[config.mk]
export PLATFORM = ihp-sg13g2
export DESIGN_NAME = lf_adder_pipe
export DESIGN_NICKNAME = d
export VERILOG_FILES = /design/src/rtl/lf_adder_pipe.sv
export SDC_FILE = /design/constraint.sdc
export NUM_CORES = 1
export LEC_CHECK = 0
export BUFFER_PORTS_ARGS = -buffer_cell sg13g2_buf_2
export CAP_MARGIN = 25
export CORE_ASPECT_RATIO = 2
export CORE_MARGIN = 22
export CORE_UTILIZATION = 50
export CTS_BUF_LIST = sg13g2_buf_8
export DETAILED_ROUTE_END_ITERATION = 7
export PLACE_DENSITY = 0.72
export SKIP_LAST_GASP = 1
export SLEW_MARGIN = 5
export SYNTH_ARGS = -nofsm -noshare
export SYNTH_HDL_FRONTEND = slang
export SYNTH_SLANG_ARGS = --single-unit
[constraint.sdc]
create_clock -name clk -period 1 [get_ports clk]
set_input_delay 0.15 -clock clk [delete_from_list [all_inputs] [get_ports clk]]
set_output_delay 0.15 -clock clk [all_outputs]
set_load 0.05 [all_outputs]
[src/rtl/lf_adder_pipe.sv]
// lf_adder_pipe: pipelined Ladner-Fischer parallel-prefix adder with
// valid/ready handshaking on both sides.
//
// Pipeline (L = log2(WIDTH)):
//   stage 0      : bitwise generate/propagate; carry_in is folded into bit 0
//   stage 1..L   : one Ladner-Fischer prefix level each
//   stage L+1    : sum register (drives sum/out_valid)
// A single global stall (out_valid & ~out_ready) freezes every stage.
//
// Optional feature: define LF_ADDER_PIPE_SUB_EN to add the sub_mode input.
// With sub_mode=1 the block computes num1 + ~num2 + 1, so sum[WIDTH] is the
// "no borrow" flag.
module lf_adder_pipe #(
   parameter int WIDTH = 8
) (
   input  logic             clk,
   input  logic             rst_n,
   input  logic [WIDTH-1:0] num1,
   input  logic [WIDTH-1:0] num2,
   input  logic             carry_in,
`ifdef LF_ADDER_PIPE_SUB_EN
   input  logic             sub_mode,
`endif
   input  logic             in_valid,
   output logic             in_ready,
   output logic [WIDTH:0]   sum,
   output logic             out_valid,
   input  logic             out_ready
);

   localparam int L = $clog2(WIDTH);

   // Reject widths that are not a power of two in 2..64.
   generate
      if (WIDTH < 2 || WIDTH > 64 || (WIDTH & (WIDTH - 1)) != 0) begin : g_bad_width
         $error("lf_adder_pipe: WIDTH must be a power of two in 2..64");
      end
   endgenerate

   // ------------------------------------------------------------------
   // Handshake
   // ------------------------------------------------------------------
   logic stall;
   logic adv;
   logic out_valid_q;
   logic [WIDTH:0] sum_q;

   assign stall     = out_valid_q & ~out_ready;
   assign adv       = ~stall;
   assign in_ready  = ~stall;
   assign out_valid = out_valid_q;
   assign sum       = sum_q;

   // ------------------------------------------------------------------
   // Operand conditioning (optional subtract)
   // ------------------------------------------------------------------
   logic [WIDTH-1:0] b_eff;
   logic             cin_eff;

`ifdef LF_ADDER_PIPE_SUB_EN
   // Subtract as num1 + ~num2 + 1; carry_in is ignored in that mode.
   assign b_eff   = sub_mode ? ~num2 : num2;
   assign cin_eff = sub_mode ? 1'b1 : carry_in;
`else
   assign b_eff   = num2;
   assign cin_eff = carry_in;
`endif

   // Bitwise generate/propagate. Folding carry_in into the bit-0 generate
   // lets the prefix tree stay at exactly L levels over WIDTH bits; the
   // prefix output at bit i is then the carry out of bit i.
   logic [WIDTH-1:0] prop_d;
   logic [WIDTH-1:0] gen_d;

   assign prop_d = num1 ^ b_eff;
   assign gen_d  = (num1 & b_eff) | {{(WIDTH-1){1'b0}}, prop_d[0] & cin_eff};

   // ------------------------------------------------------------------
   // Stage registers. Index 0 is the g/p stage, index s is after level s.
   // g_q/p_q hold group generate/propagate, pb_q the original bit
   // propagate (needed for the final XOR), cin_q the operand carry-in.
   // ------------------------------------------------------------------
   logic [WIDTH-1:0] g_q  [0:L];
   logic [WIDTH-1:0] p_q  [0:L];
   logic [WIDTH-1:0] pb_q [0:L];
   logic             cin_q[0:L];
   logic [L:0]       v_q;

   logic [WIDTH-1:0] g_d  [1:L];
   logic [WIDTH-1:0] p_d  [1:L];

   // Ladner-Fischer prefix levels: at level s (span 2^(s-1)) every bit in
   // the upper half of each 2^s block combines with the top bit of the
   // lower half of that block; all other bits pass straight through.
   generate
      for (genvar gs = 1; gs <= L; gs++) begin : g_level
         for (genvar gi = 0; gi < WIDTH; gi++) begin : g_bit
            if (((gi >> (gs - 1)) & 1) == 1) begin : g_node
               localparam int J = ((gi >> (gs - 1)) << (gs - 1)) - 1;
               assign g_d[gs][gi] = g_q[gs-1][gi] | (p_q[gs-1][gi] & g_q[gs-1][J]);
               assign p_d[gs][gi] = p_q[gs-1][gi] & p_q[gs-1][J];
            end else begin : g_pass
               assign g_d[gs][gi] = g_q[gs-1][gi];
               assign p_d[gs][gi] = p_q[gs-1][gi];
            end
         end
      end
   endgenerate

   // Advance the data registers of the g/p and prefix stages when not stalled.
   always_ff @(posedge clk) begin
      if (adv) begin
         g_q[0]   <= gen_d;
         p_q[0]   <= prop_d;
         pb_q[0]  <= prop_d;
         cin_q[0] <= cin_eff;
         for (int s = 1; s <= L; s++) begin
            g_q[s]   <= g_d[s];
            p_q[s]   <= p_d[s];
            pb_q[s]  <= pb_q[s-1];
            cin_q[s] <= cin_q[s-1];
         end
      end
   end

   // Stage valid bits: shift in in_valid (bubbles included), clear on reset.
   always_ff @(posedge clk) begin
      if (!rst_n) begin
         v_q <= '0;
      end else if (adv) begin
         v_q <= {v_q[L-1:0], in_valid};
      end
   end

   // ------------------------------------------------------------------
   // Sum stage
   // ------------------------------------------------------------------
   logic [WIDTH-1:0] carry_vec;
   logic [WIDTH:0]   sum_d;

   assign carry_vec = {g_q[L][WIDTH-2:0], cin_q[L]};
   assign sum_d     = {g_q[L][WIDTH-1], pb_q[L] ^ carry_vec};

   // Group propagate after the last level has no consumer.
   logic unused_p;
   assign unused_p = ^p_q[L];

   // Output register: sum only loads on a real result so it keeps its last
   // value across bubbles and holds while the consumer stalls.
   always_ff @(posedge clk) begin
      if (!rst_n) begin
         out_valid_q <= 1'b0;
         sum_q       <= '0;
      end else if (adv) begin
         out_valid_q <= v_q[L];
         if (v_q[L]) begin
            sum_q <= sum_d;
         end
      end
   end

endmodule

# ---- After elaboration in Yosys (flattened, before gate mapping)
# Memories as Yosys holds them, arrays and structs flattened.
# Cells that the tools add are included.
# W data, S select, Z words.
dict set report op_classes {
  n_bitwise 44
  mux 1
  reduce_logical 1
}
# operator n
set ops {}
lappend ops {{$and A1 B1 Y1} 26}
lappend ops {{$xor A8 B8 Y8} 2}
lappend ops {{$or A1 B1 Y1} 12}
lappend ops {{$and A8 B8 Y8} 1}
lappend ops {{$or A8 B1 Y8} 1}
lappend ops {{$not A1 Y1} 2}
lappend ops {{$reduce_and A2 Y1} 1}
lappend ops {{$mux W1} 1}
dict set report word_totals {
  mem_count 4
  mem_bits_rw 100
  out_inout_bits 11
  word_cells 53
  in_bits 21
  register_bits 14
}
# name depth word_bits read_ports rd_ports_with_merged_regs wr line
set mem_list {}
lappend mem_list {g_q 4 8 4 0 4 83} ;# logic [WIDTH-1:0] g_q [0:L];
lappend mem_list {p_q 4 8 3 0 4 84} ;# logic [WIDTH-1:0] p_q [0:L];
lappend mem_list {pb_q 4 8 4 0 4 85} ;# logic [WIDTH-1:0] pb_q [0:L];
lappend mem_list {cin_q 4 1 4 0 4 86} ;# logic cin_q[0:L];

# ---- Depth between registers and ports, before layout
# Gate-level depths: netlist of run 1.
dict set report depth {
  depth_word 4
  depth_mapped 7
  depth_no_buf 4
}

# ---- Worst setup path after synthesis of run 1
# No wires, ideal clock.
dict set report synth_timing {
  path_kind {reg2reg}
  start {register out_valid_q (netlist: out_valid)}
  end {register sum_q[1] (netlist: sum[1])}
  path_slack_ps 17
  arrival_ps 865
  required_time_ps 883
  path_stages_with_launch 7
  path_cell_list {dfrbpq_1 > nor2b_2 > buf_8 > inv_8 > buf_8 > a21o_1 > and3_1}
}
dict set report synth_between {
  elab_chain_cells 3
}
# element line
set synth_lines {}
lappend synth_lines {{start, declared} 45} ;# logic out_valid_q;
lappend synth_lines {{start signal, assigned} 155} ;# out_valid_q <= v_q[L];
lappend synth_lines {{$and A1 B1 Y1} 48} ;# assign stall = out_valid_q & ~out_ready;
lappend synth_lines {{$not A1 Y1 (no line)} -}
lappend synth_lines {{$reduce_and A2 Y1 (no line)} -}
lappend synth_lines {{end signal, assigned} 157} ;# sum_q <= sum_d;
lappend synth_lines {{end, declared} 46} ;# logic [WIDTH:0] sum_q;
# No other way between the ends.
# A chain may end at the register's enable or synchronous reset.

==> impl_metrics.yaml, run 1 <==
logic_synthesis:
  synth_warnings: 1
  ys_top_cells_by_area: "dfrbpq_1 64%, mux2_1 11%, o21ai_1 5.2%, xnor2_1 3.4%, nand2_1 2.8%"
  syn_area_um2: 6750
  synth_area_per_cell_um2: 22.6
  yosysTopAreaCell: "dfrbpq_1"
  synth_cells: 299
  synthDistinctLibCells: 20
  synth_flop_cell: "dfrbpq_1"
  netlist.area_leader.share: 0.639
  ys_seq_elements: 88
  seq_area_frac_synth: 0.639
power:
  intPower_mw: 6.52
  power_density_nw_per_um2: 915
  p_sw_mw: 1.17
  p_leak_nw: 355
  pwr-share-comb: 0.046
  p_seq_frac: 0.675
  pwr-share-clk: 0.278
  p_sw_frac: 0.152
  peakVddDrop_uv: 6300
drt:
  drc: 0
  dr.pass1.iters: 4
  drtIter0Drc: 87
  wl_metal3_mm: 3.60
  antenna_left: 0
  wirelength_mm: 9.13
  wl_per_cell_um: 19.7
  viasPerCell: 4.98
  wl_metal2_mm: 5.50
  dr_wl_metal4_um: 33
  vias: 2304
clocking:
  cts_buffers: 17
  clk_pin_slew_ns: 0.03
  hold_buffers: 0
  root_buffer: "buf_8"
  htreeDepth: 4
  clock_latency_ns: 0.23
  clock-sinks: 88
  cts_buffer_depth: 2
  cts_tree: "built"
finish:
  fin_util: 0.634
  drive_gt1_frac: 0.149
  syn2layout_area_growth_pct: 24.5
  antennaDiodeCount: 0
  finalNetCount: 478
global_route:
  grt_max_degree: 17
  antenna_found_initial: 0
  grt_usage: 0.0540
  grt_first_pass_wirelength_mm: 15.3
  grt_pass1_vias: 2529
  grt_overflow: 0
setup_path:
  cp-end-kind: "flop"
  cp_slowest_cell: "dfrbpq_1"
  crit_chain: "nor2b_2 -> buf_2 -> buf_8 -> buf_8 -> buf_8 -> nand2_1 -> o21ai_1"
  path_common_cell: "buf_8"
  arrival_ns: 1.06
  required_ns: 1.10
  cp_top_family: "buffers and inverters"
  cp.buffers_inverters: 4
  crit_type: "reg2reg"
  cpPeakStageDelay_ns: 0.19
  crit_path_start_kind: "flop"
  cp_max_fo: 8
floorplanning:
  tap-cell-count: 0
  initial_core_util: 0.509
  die_w_um: 126
  rows: 43
  fp.dieArea_um2: 26300
  ioPinCount: 32
  fp.dieH_um: 208
  coreArea_um2: 13300
timing:
  rsz0062_at_grt: "yes"
  max_slew_margin: 0.944
  setup_viol: 0
  finalClockSkew_ns: 0.00258
  hold_violations: 0
  maxSlewViolCount: 0
  fin_crit_sh: 0.956
  fin_crit_ns: 0.956
  drv_fanout: 1
  fmax_mhz: 1050
  fin_tns_setup_ns: 0
  worst_pin_slew_ns: 0.140
  final.setup.worst_slack_ns: 0.0444
hold_path:
  min_path_type: "in2reg"
flow_run:
  maxCapViolCount: 0
place:
  dp_slack_ns: 0.0350
  gp_congestion: 0.509
  dpl.hpwl_mm: 6.89
  port_buffers: 31
outcome:
  failed_checks: "fanout limit"
  status: "finished with violations"
## cell families (layout without fill, tap and decap cells)
group / Yosys count / after routing / share of synthesized area
flip-flops: 88 / 88 / 0.639
AO/OA/AOI/OAI: 61 / 61 / 0.0863
AND/OR/NAND/NOR: 61 / 61 / 0.0801
multiplexers: 41 / 41 / 0.110
buffers and inverters: 31 / 108 / 0.0492
XOR/XNOR: 16 / 16 / 0.0344
other: 1 / 88 / 0.00108
## layout by cell type, fill, tap and decap left out
master / Yosys / routed
nand2b_1: 1 / 1
inv_8: 1 / 1
mux2_1: 41 / 41
nand4_1: 1 / 1
nor2b_2: 1 / 1
tiehi: 1 / 88
nand3_1: 20 / 20
buf_2: 5 / 35
buf_1: 3 / 20
nand2_2: 0 / 1
buf_4: 4 / 2
nand2_1: 26 / 25
inv_1: 13 / 21
o21ai_1: 39 / 39
and3_1: 8 / 8
dfrbpq_1: 88 / 88
xnor2_1: 16 / 16
a21o_1: 8 / 8
buf_16: 0 / 2
and2_1: 4 / 4
buf_8: 5 / 27
a21oi_1: 14 / 14
## power groups by stage
| stage | Sequential [mW] | Combinational [mW] | Clock (mW) |
|---|---|---|---|
| CTS | 5.20 | 0.348 | 2.20 |
| floorplan | 5.20 | 0.254 | 0 |
| global route | 5.22 | 0.404 | 2.34 |
| global placement | 5.23 | 0.334 | 0 |
| finish | 5.20 | 0.357 | 2.14 |
| detailed placement | 5.24 | 0.345 | 0 |
## Yosys cell counts (5+ instances only)
cell type  number
a21o_1          8
a21oi_1        14
and3_1          8
buf_2           5
buf_8           5
dfrbpq_1       88
inv_1          13
mux2_1         41
nand2_1        26
nand3_1        20
o21ai_1        39
xnor2_1        16
## final cells by class
class / instances / area (um^2)
Clock buffer: 17 / 401
Clock inverter: 8 / 43.5
Fill cell: 670 / 4860
Inverter: 14 / 88.9
Multi-Input combinational cell: 179 / 2100
Sequential cell: 88 / 4310
Tie cell: 88 / 639
Timing Repair Buffer: 69 / 818
## worst min-delay path: cells and delay by family
kind	cells	cell delay, ns
and+or+nand+nor	1	0.04
buffers and inverters	1	0.06
AOI/OAI and AO/OA	1	0.04
## flip-flops by register name (all words and copies together) (netlist names)
signal and count:
pb_q 18, v_q 4, p_q 20, g_q 32, sum 9, cin_q 4
out_valid 1
## stage by stage
step,total power [mW],instances,hold slack (ns),cell area (um^2)
3_5_place_dp,5.59,433,0.277,7750
4_1_cts,7.75,459,0.0851,8220
3_3_place_gp,5.56,433,0.271,7750
2_1_floorplan,5.46,386,0.235,7380
5_1_grt,7.97,463,0.0885,8400
6_report,7.69,463,0.0956,8400
## layer usage
| metal | track usage | share of wire | vias up |
|---|---|---|---|
| Metal1 | - | - | 1344 |
| Metal2 | 0.152 | 0.60 | 951 |
| Metal3 | 0.0746 | 0.39 | 9 |
| Metal4 | 0 | 0.0036 | 0 |
| Metal5 | 0 | 0 | - |
## final timing paths
| kind | start | end | slack [ns] | depth (start not counted) |
|---|---|---|---|---|
| max | out_valid | g_q[1][5] | 0.04 | 7 |
| min | num1[5] | g_q[0][5] | 0.1 | 3 |
| max reg2reg | out_valid | g_q[1][5] | 0.04 | 7 |
| min reg2reg | g_q[2][7] | g_q[2][7] | 0.28 | 2 |
## what timing repair did
| action | 4_1_cts | 5_1_grt |
|---|---|---|
| setup endpoints to repair | 1 | 23 |
| gates resized for setup | 4 | 17 |
| setup buffers | 1 | 4 |
No activity file was read; power rests on OpenSTA's default activity.
==> inputs of run 2 (changes only) <==
Settings changed: ABC_CLOCK_PERIOD_IN_PS set to 900.
Clock period 1 ns to 0.9 ns, I/O delays scaled along.
==> impl_metrics.yaml, run 2 (synthesis results as in run 1) <==
clocking:
  root_buffer: "buf_8"
  htreeDepth: 4
  cts_tree: "built"
  clock-sinks: 88
  hold_buffers: 0
  cts_buffers: 17
  clock_latency_ns: 0.23
  cts_buffer_depth: 2
  clk_pin_slew_ns: 0.03
finish:
  largest_reg_flops: 32
  reg_top3: "g_q (32), p_q (20), pb_q (18)"
  final_cells: 475
  layout_common_cells: "88 x tiehi, 87 x dfrbpq_1, 41 x mux2_1"
  fillCellCount: 596
  largest_register: "g_q"
  syn2layout_area_growth_pct: 34.4
  finalNetCount: 483
  final_common_cell: "tiehi"
  antennaDiodeCount: 0
  drive_gt1_frac: 0.217
drt:
  wl_per_cell_um: 19.6
  vias: 2302
  viasPerCell: 4.85
  drc: 0
  dr.pass1.iters: 4
  wirelength_mm: 9.33
  drtIter0Drc: 82
  antenna_left: 0
floorplanning:
  initial_core_util: 0.509
  tap-cell-count: 0
  coreArea_um2: 13300
  ioPinCount: 32
  die_w_um: 126
  rows: 43
  fp.dieArea_um2: 26300
  fp.dieH_um: 208
power:
  pwr-share-comb: 0.049
  pwr-share-clk: 0.280
  p_leak_nw: 338
  intPower_mw: 7.29
  peakVddDrop_uv: 17600
  p_seq_frac: 0.672
  power_density_nw_per_um2: 949
  p_sw_mw: 1.32
  p_sw_frac: 0.153
timing:
  rsz0062_at_grt: "yes"
  worst_pin_slew_ns: 0.182
  finalClockSkew_ns: 0.00606
  fmax_mhz: 1050
  fin_tns_setup_ns: -0.628
  hold_violations: 0
  maxSlewViolCount: 0
  setup_viol: 31
  max_slew_margin: 0.927
  fin_crit_sh: 1.06
  final.setup.worst_slack_ns: -0.0523
  fin_crit_ns: 0.952
  drv_fanout: 1
setup_path:
  crit_type: "reg2out"
  crit_path_start_kind: "flop"
  path_common_cell: "buf_16"
  cp-end-kind: "primary output"
  arrival_ns: 0.82
  required_ns: 0.76
  crit_chain: "nor2b_2 -> inv_8 -> buf_16 -> buf_16"
  cp_slowest_cell: "nor2b_2"
  cpPeakStageDelay_ns: 0.19
  cp_top_family: "buffers and inverters"
  cp_max_fo: 4
  cp.buffers_inverters: 3
global_route:
  grt_overflow: 0
  antenna_found_initial: 0
  grt_max_degree: 17
  grt_first_pass_wirelength_mm: 15.2
  grt_usage: 0.0528
  grt_pass1_vias: 2524
place:
  port_buffers: 31
  dp.cells: 433
  dpl.hpwl_mm: 6.74
  gp_congestion: 0.502
hold_path:
  min_path_type: "in2reg"
flow_run:
  maxCapViolCount: 0
outcome:
  status: "finished with violations"
  failed_checks: "fanout limit, setup timing"
[run 2: timing repair]
action / 4_1_cts / 5_1_grt
cloned: 0 / 0
endpoints found under the setup margin: 50 / 66
resized for setup: 30 / 44
setup buffers: 9 / 2
pin swaps: 0 / 2
[run 2: metrics by stage]
| step | area (um^2) | hold slack [ns] | total power, mW | util | setup slack (ns) |
|---|---|---|---|---|---|
| 3_3_place_gp | 7820 | 0.271 | 6.18 | 0.590 | -0.0311 |
| 5_1_grt | 9070 | 0.0610 | 8.90 | 0.684 | -0.0939 |
| 2_1_floorplan | 7380 | 0.220 | 6.06 | - | 0.00381 |
| 3_5_place_dp | 7820 | 0.277 | 6.21 | 0.590 | -0.0755 |
| 6_report | 9070 | 0.0797 | 8.61 | 0.684 | -0.0523 |
| 4_1_cts | 8650 | 0.0718 | 8.64 | 0.652 | -0.0537 |
[run 2: worst reg2reg max path, stage by stage (launching register included)]
cell and delay, ns:
dfrbpq_2 0.18, nor2b_2 0.19, buf_8 0.13, buf_16 0.08, buf_16 0.08, buf_16 0.07, nand2_2 0.04, o21ai_1 0.04
[run 2: final cells by class]
class,instances,area [um^2],share of cell area
Inverter,14,88.9,0.00980
Clock inverter,15,81.6,0.00900
Tie cell,88,639,0.0704
Sequential cell,88,4310,0.475
Timing Repair Buffer,74,1390,0.153
Clock buffer,17,401,0.0442
Multi-Input combinational cell,179,2160,0.238
[run 2: worst paths after layout]
check | start | cells past startpoint | slack [ns] | end
max | out_valid | 4 | -0.05 | in_ready
min | num1[3] | 3 | 0.08 | g_q[0][3]
max reg2reg | out_valid | 7 | -0.04 | p_q[0][7]
min reg2reg | g_q[1][4] | 2 | 0.28 | g_q[1][4]
[run 2: power by group through the flow]
stage,combinational (mW),clock (mW),sequential (mW)
5_1_grt,0.473,2.61,5.81
3_5_place_dp,0.384,0,5.82
3_3_place_gp,0.371,0,5.81
4_1_cts,0.399,2.47,5.78
6_report,0.418,2.41,5.78
2_1_floorplan,0.282,0,5.78
[run 2: metal layers]
metal	vias up	global-route usage	routed length, um
Metal1	1359	-	-
Metal2	925	0.147	5750
Metal3	18	0.0739	3480
Metal4	0	0	99
Metal5	-	0	0
==> inputs of run 3 (changes only) <==
Settings changed: CORE_UTILIZATION 50 to 40, PLACE_DENSITY 0.72 to 0.6.
==> impl_metrics.yaml, run 3 (synthesis results as in run 1) <==
global_route:
  grt_max_degree: 17
  grt_pass1_vias: 2464
  grt_first_pass_wirelength_mm: 15.0
  grt_usage: 0.0453
  grt_overflow: 0
  antenna_found_initial: 0
finish:
  final_cells: 473
  antennaDiodeCount: 0
  final_common_cell: "tiehi"
  multi_input_area_um2: 2100
  finalNetCount: 481
  seqCellArea_um2: 4310
  largest_register: "g_q"
  syn2layout_area_growth_pct: 30.6
  reg_top3: "g_q (32), p_q (20), pb_q (18)"
  largest_reg_flops: 32
  layout_common_cells: "88 x tiehi, 87 x dfrbpq_1, 41 x mux2_1"
  fillCellCount: 918
  drive_gt1_frac: 0.180
drt:
  dr.pass1.iters: 4
  wl_metal2_mm: 5.24
  dr_wl_metal4_um: 74
  wl_metal3_mm: 3.61
  wl_per_cell_um: 18.9
  wirelength_mm: 8.92
  drc: 0
  viasPerCell: 4.88
  antenna_left: 0
  vias: 2307
  drtIter0Drc: 55
timing:
  fin_crit_sh: 1.02
  max_slew_margin: 0.947
  setup_viol: 11
  final.setup.worst_slack_ns: -0.0161
  rsz0062_at_grt: "yes"
  drv_fanout: 1
  fmax_mhz: 1090
  fin_crit_ns: 0.916
  worst_pin_slew_ns: 0.133
  finalClockSkew_ns: 0.00575
  maxSlewViolCount: 0
  hold_violations: 0
power:
  power_mw: 8.61
  power_density_nw_per_um2: 976
  peakVddDrop_uv: 7950
  p_leak_nw: 548
place:
  dpl.hpwl_mm: 6.80
  dp_slack_ns: 0.00430
  dp.cells: 435
  port_buffers: 31
  gp_congestion: 0.491
clocking:
  clock_latency_ns: 0.23
  cts_tree: "built"
  clk_pin_slew_ns: 0.03
  cts_buffer_depth: 2
  cts_buffers: 17
  htreeDepth: 4
  root_buffer: "buf_8"
  clock-sinks: 88
setup_path:
  crit_chain: "nor2b_2 -> buf_8 -> inv_8 -> buf_4 -> buf_8 -> buf_2 -> mux2_1"
  required_ns: 1.01
  cpPeakStageDelay_ns: 0.18
  path_common_cell: "buf_8"
  cp_slowest_cell: "dfrbpq_2"
  cp_top_family: "buffers and inverters"
  cp_max_fo: 8
  arrival_ns: 1.03
  cp-end-kind: "flop"
  crit_type: "reg2reg"
  crit_path_start_kind: "flop"
  crit_cells: 7
  rr_worst_depth: 7
  cp.buffers_inverters: 5
flow_run:
  maxCapViolCount: 0
floorplanning:
  fp.dieH_um: 228
  initial_core_util: 0.406
  rows: 48
  fp.dieArea_um2: 30900
  coreArea_um2: 16600
  die_w_um: 136
  ioPinCount: 32
  tap-cell-count: 0
hold_path:
  hold_path_depth: 3
  min_path_type: "in2reg"
outcome:
  status: "finished with violations"
  failed_checks: "fanout limit, setup timing"
-- run 3: report_power, final --
group / total [mW] / switching, mW / internal, mW
Clock: 2.43 / 1.01 / 1.42
Sequential: 5.77 / 0.136 / 5.63
Combinational: 0.405 / 0.177 / 0.228
Total: 8.61 / 1.32 / 7.29
-- run 3: cell type report --
type | instances | area share
tie | 88 | 0.0724
multi-input combinational | 179 | 0.238
timing repair buffer | 72 | 0.136
sequential | 88 | 0.489
clock buffer | 17 | 0.0455
clock inverter | 15 | 0.00926
inverter | 14 | 0.0101
-- run 3: final timing paths --
kind,end,startpoint,slack (ns)
hold / removal,g_q[0][1],num1[1],0.08
setup reg to reg,g_q[3][3],out_valid,-0.02
hold reg to reg,g_q[1][4],g_q[1][4],0.29
setup / recovery,g_q[3][3],out_valid,-0.02
-- run 3: stage by stage --
stage / area, um^2 / TNS, ns / hold WS [ns] / utilization
3_3_place_gp: 7900 / 0 / 0.272 / 0.475
4_1_cts: 8550 / -0.545 / 0.0626 / 0.514
6_report: 8820 / -0.0804 / 0.0771 / 0.530
5_1_grt: 8820 / -1.19 / 0.0565 / 0.530
2_1_floorplan: 7380 / 0 / 0.220 / -
3_5_place_dp: 7900 / 0 / 0.279 / 0.475
-- run 3: worst register-to-register path, stage by stage (launching register included) --
cell,delay [ns]
dfrbpq_2,0.18
nor2b_2,0.08
buf_8,0.08
inv_8,0.03
buf_4,0.10
buf_8,0.09
buf_2,0.08
mux2_1,0.15
-- run 3: layer usage --
| layer | part of all wire | vias up | GRT usage |
|---|---|---|---|
| Metal5 | 0.00022 | - | 0 |
| Metal4 | 0.0083 | 2 | 0 |
| Metal3 | 0.40 | 12 | 0.0648 |
| Metal2 | 0.59 | 937 | 0.123 |
| Metal1 | - | 1356 | - |
-- run 3: what timing repair did --
action,in CTS,in global routing
hold buffers,0,0
setup buffers,6,0
endpoints found under the setup margin,2,64
gates resized for setup,8,26
pin swaps,0,1
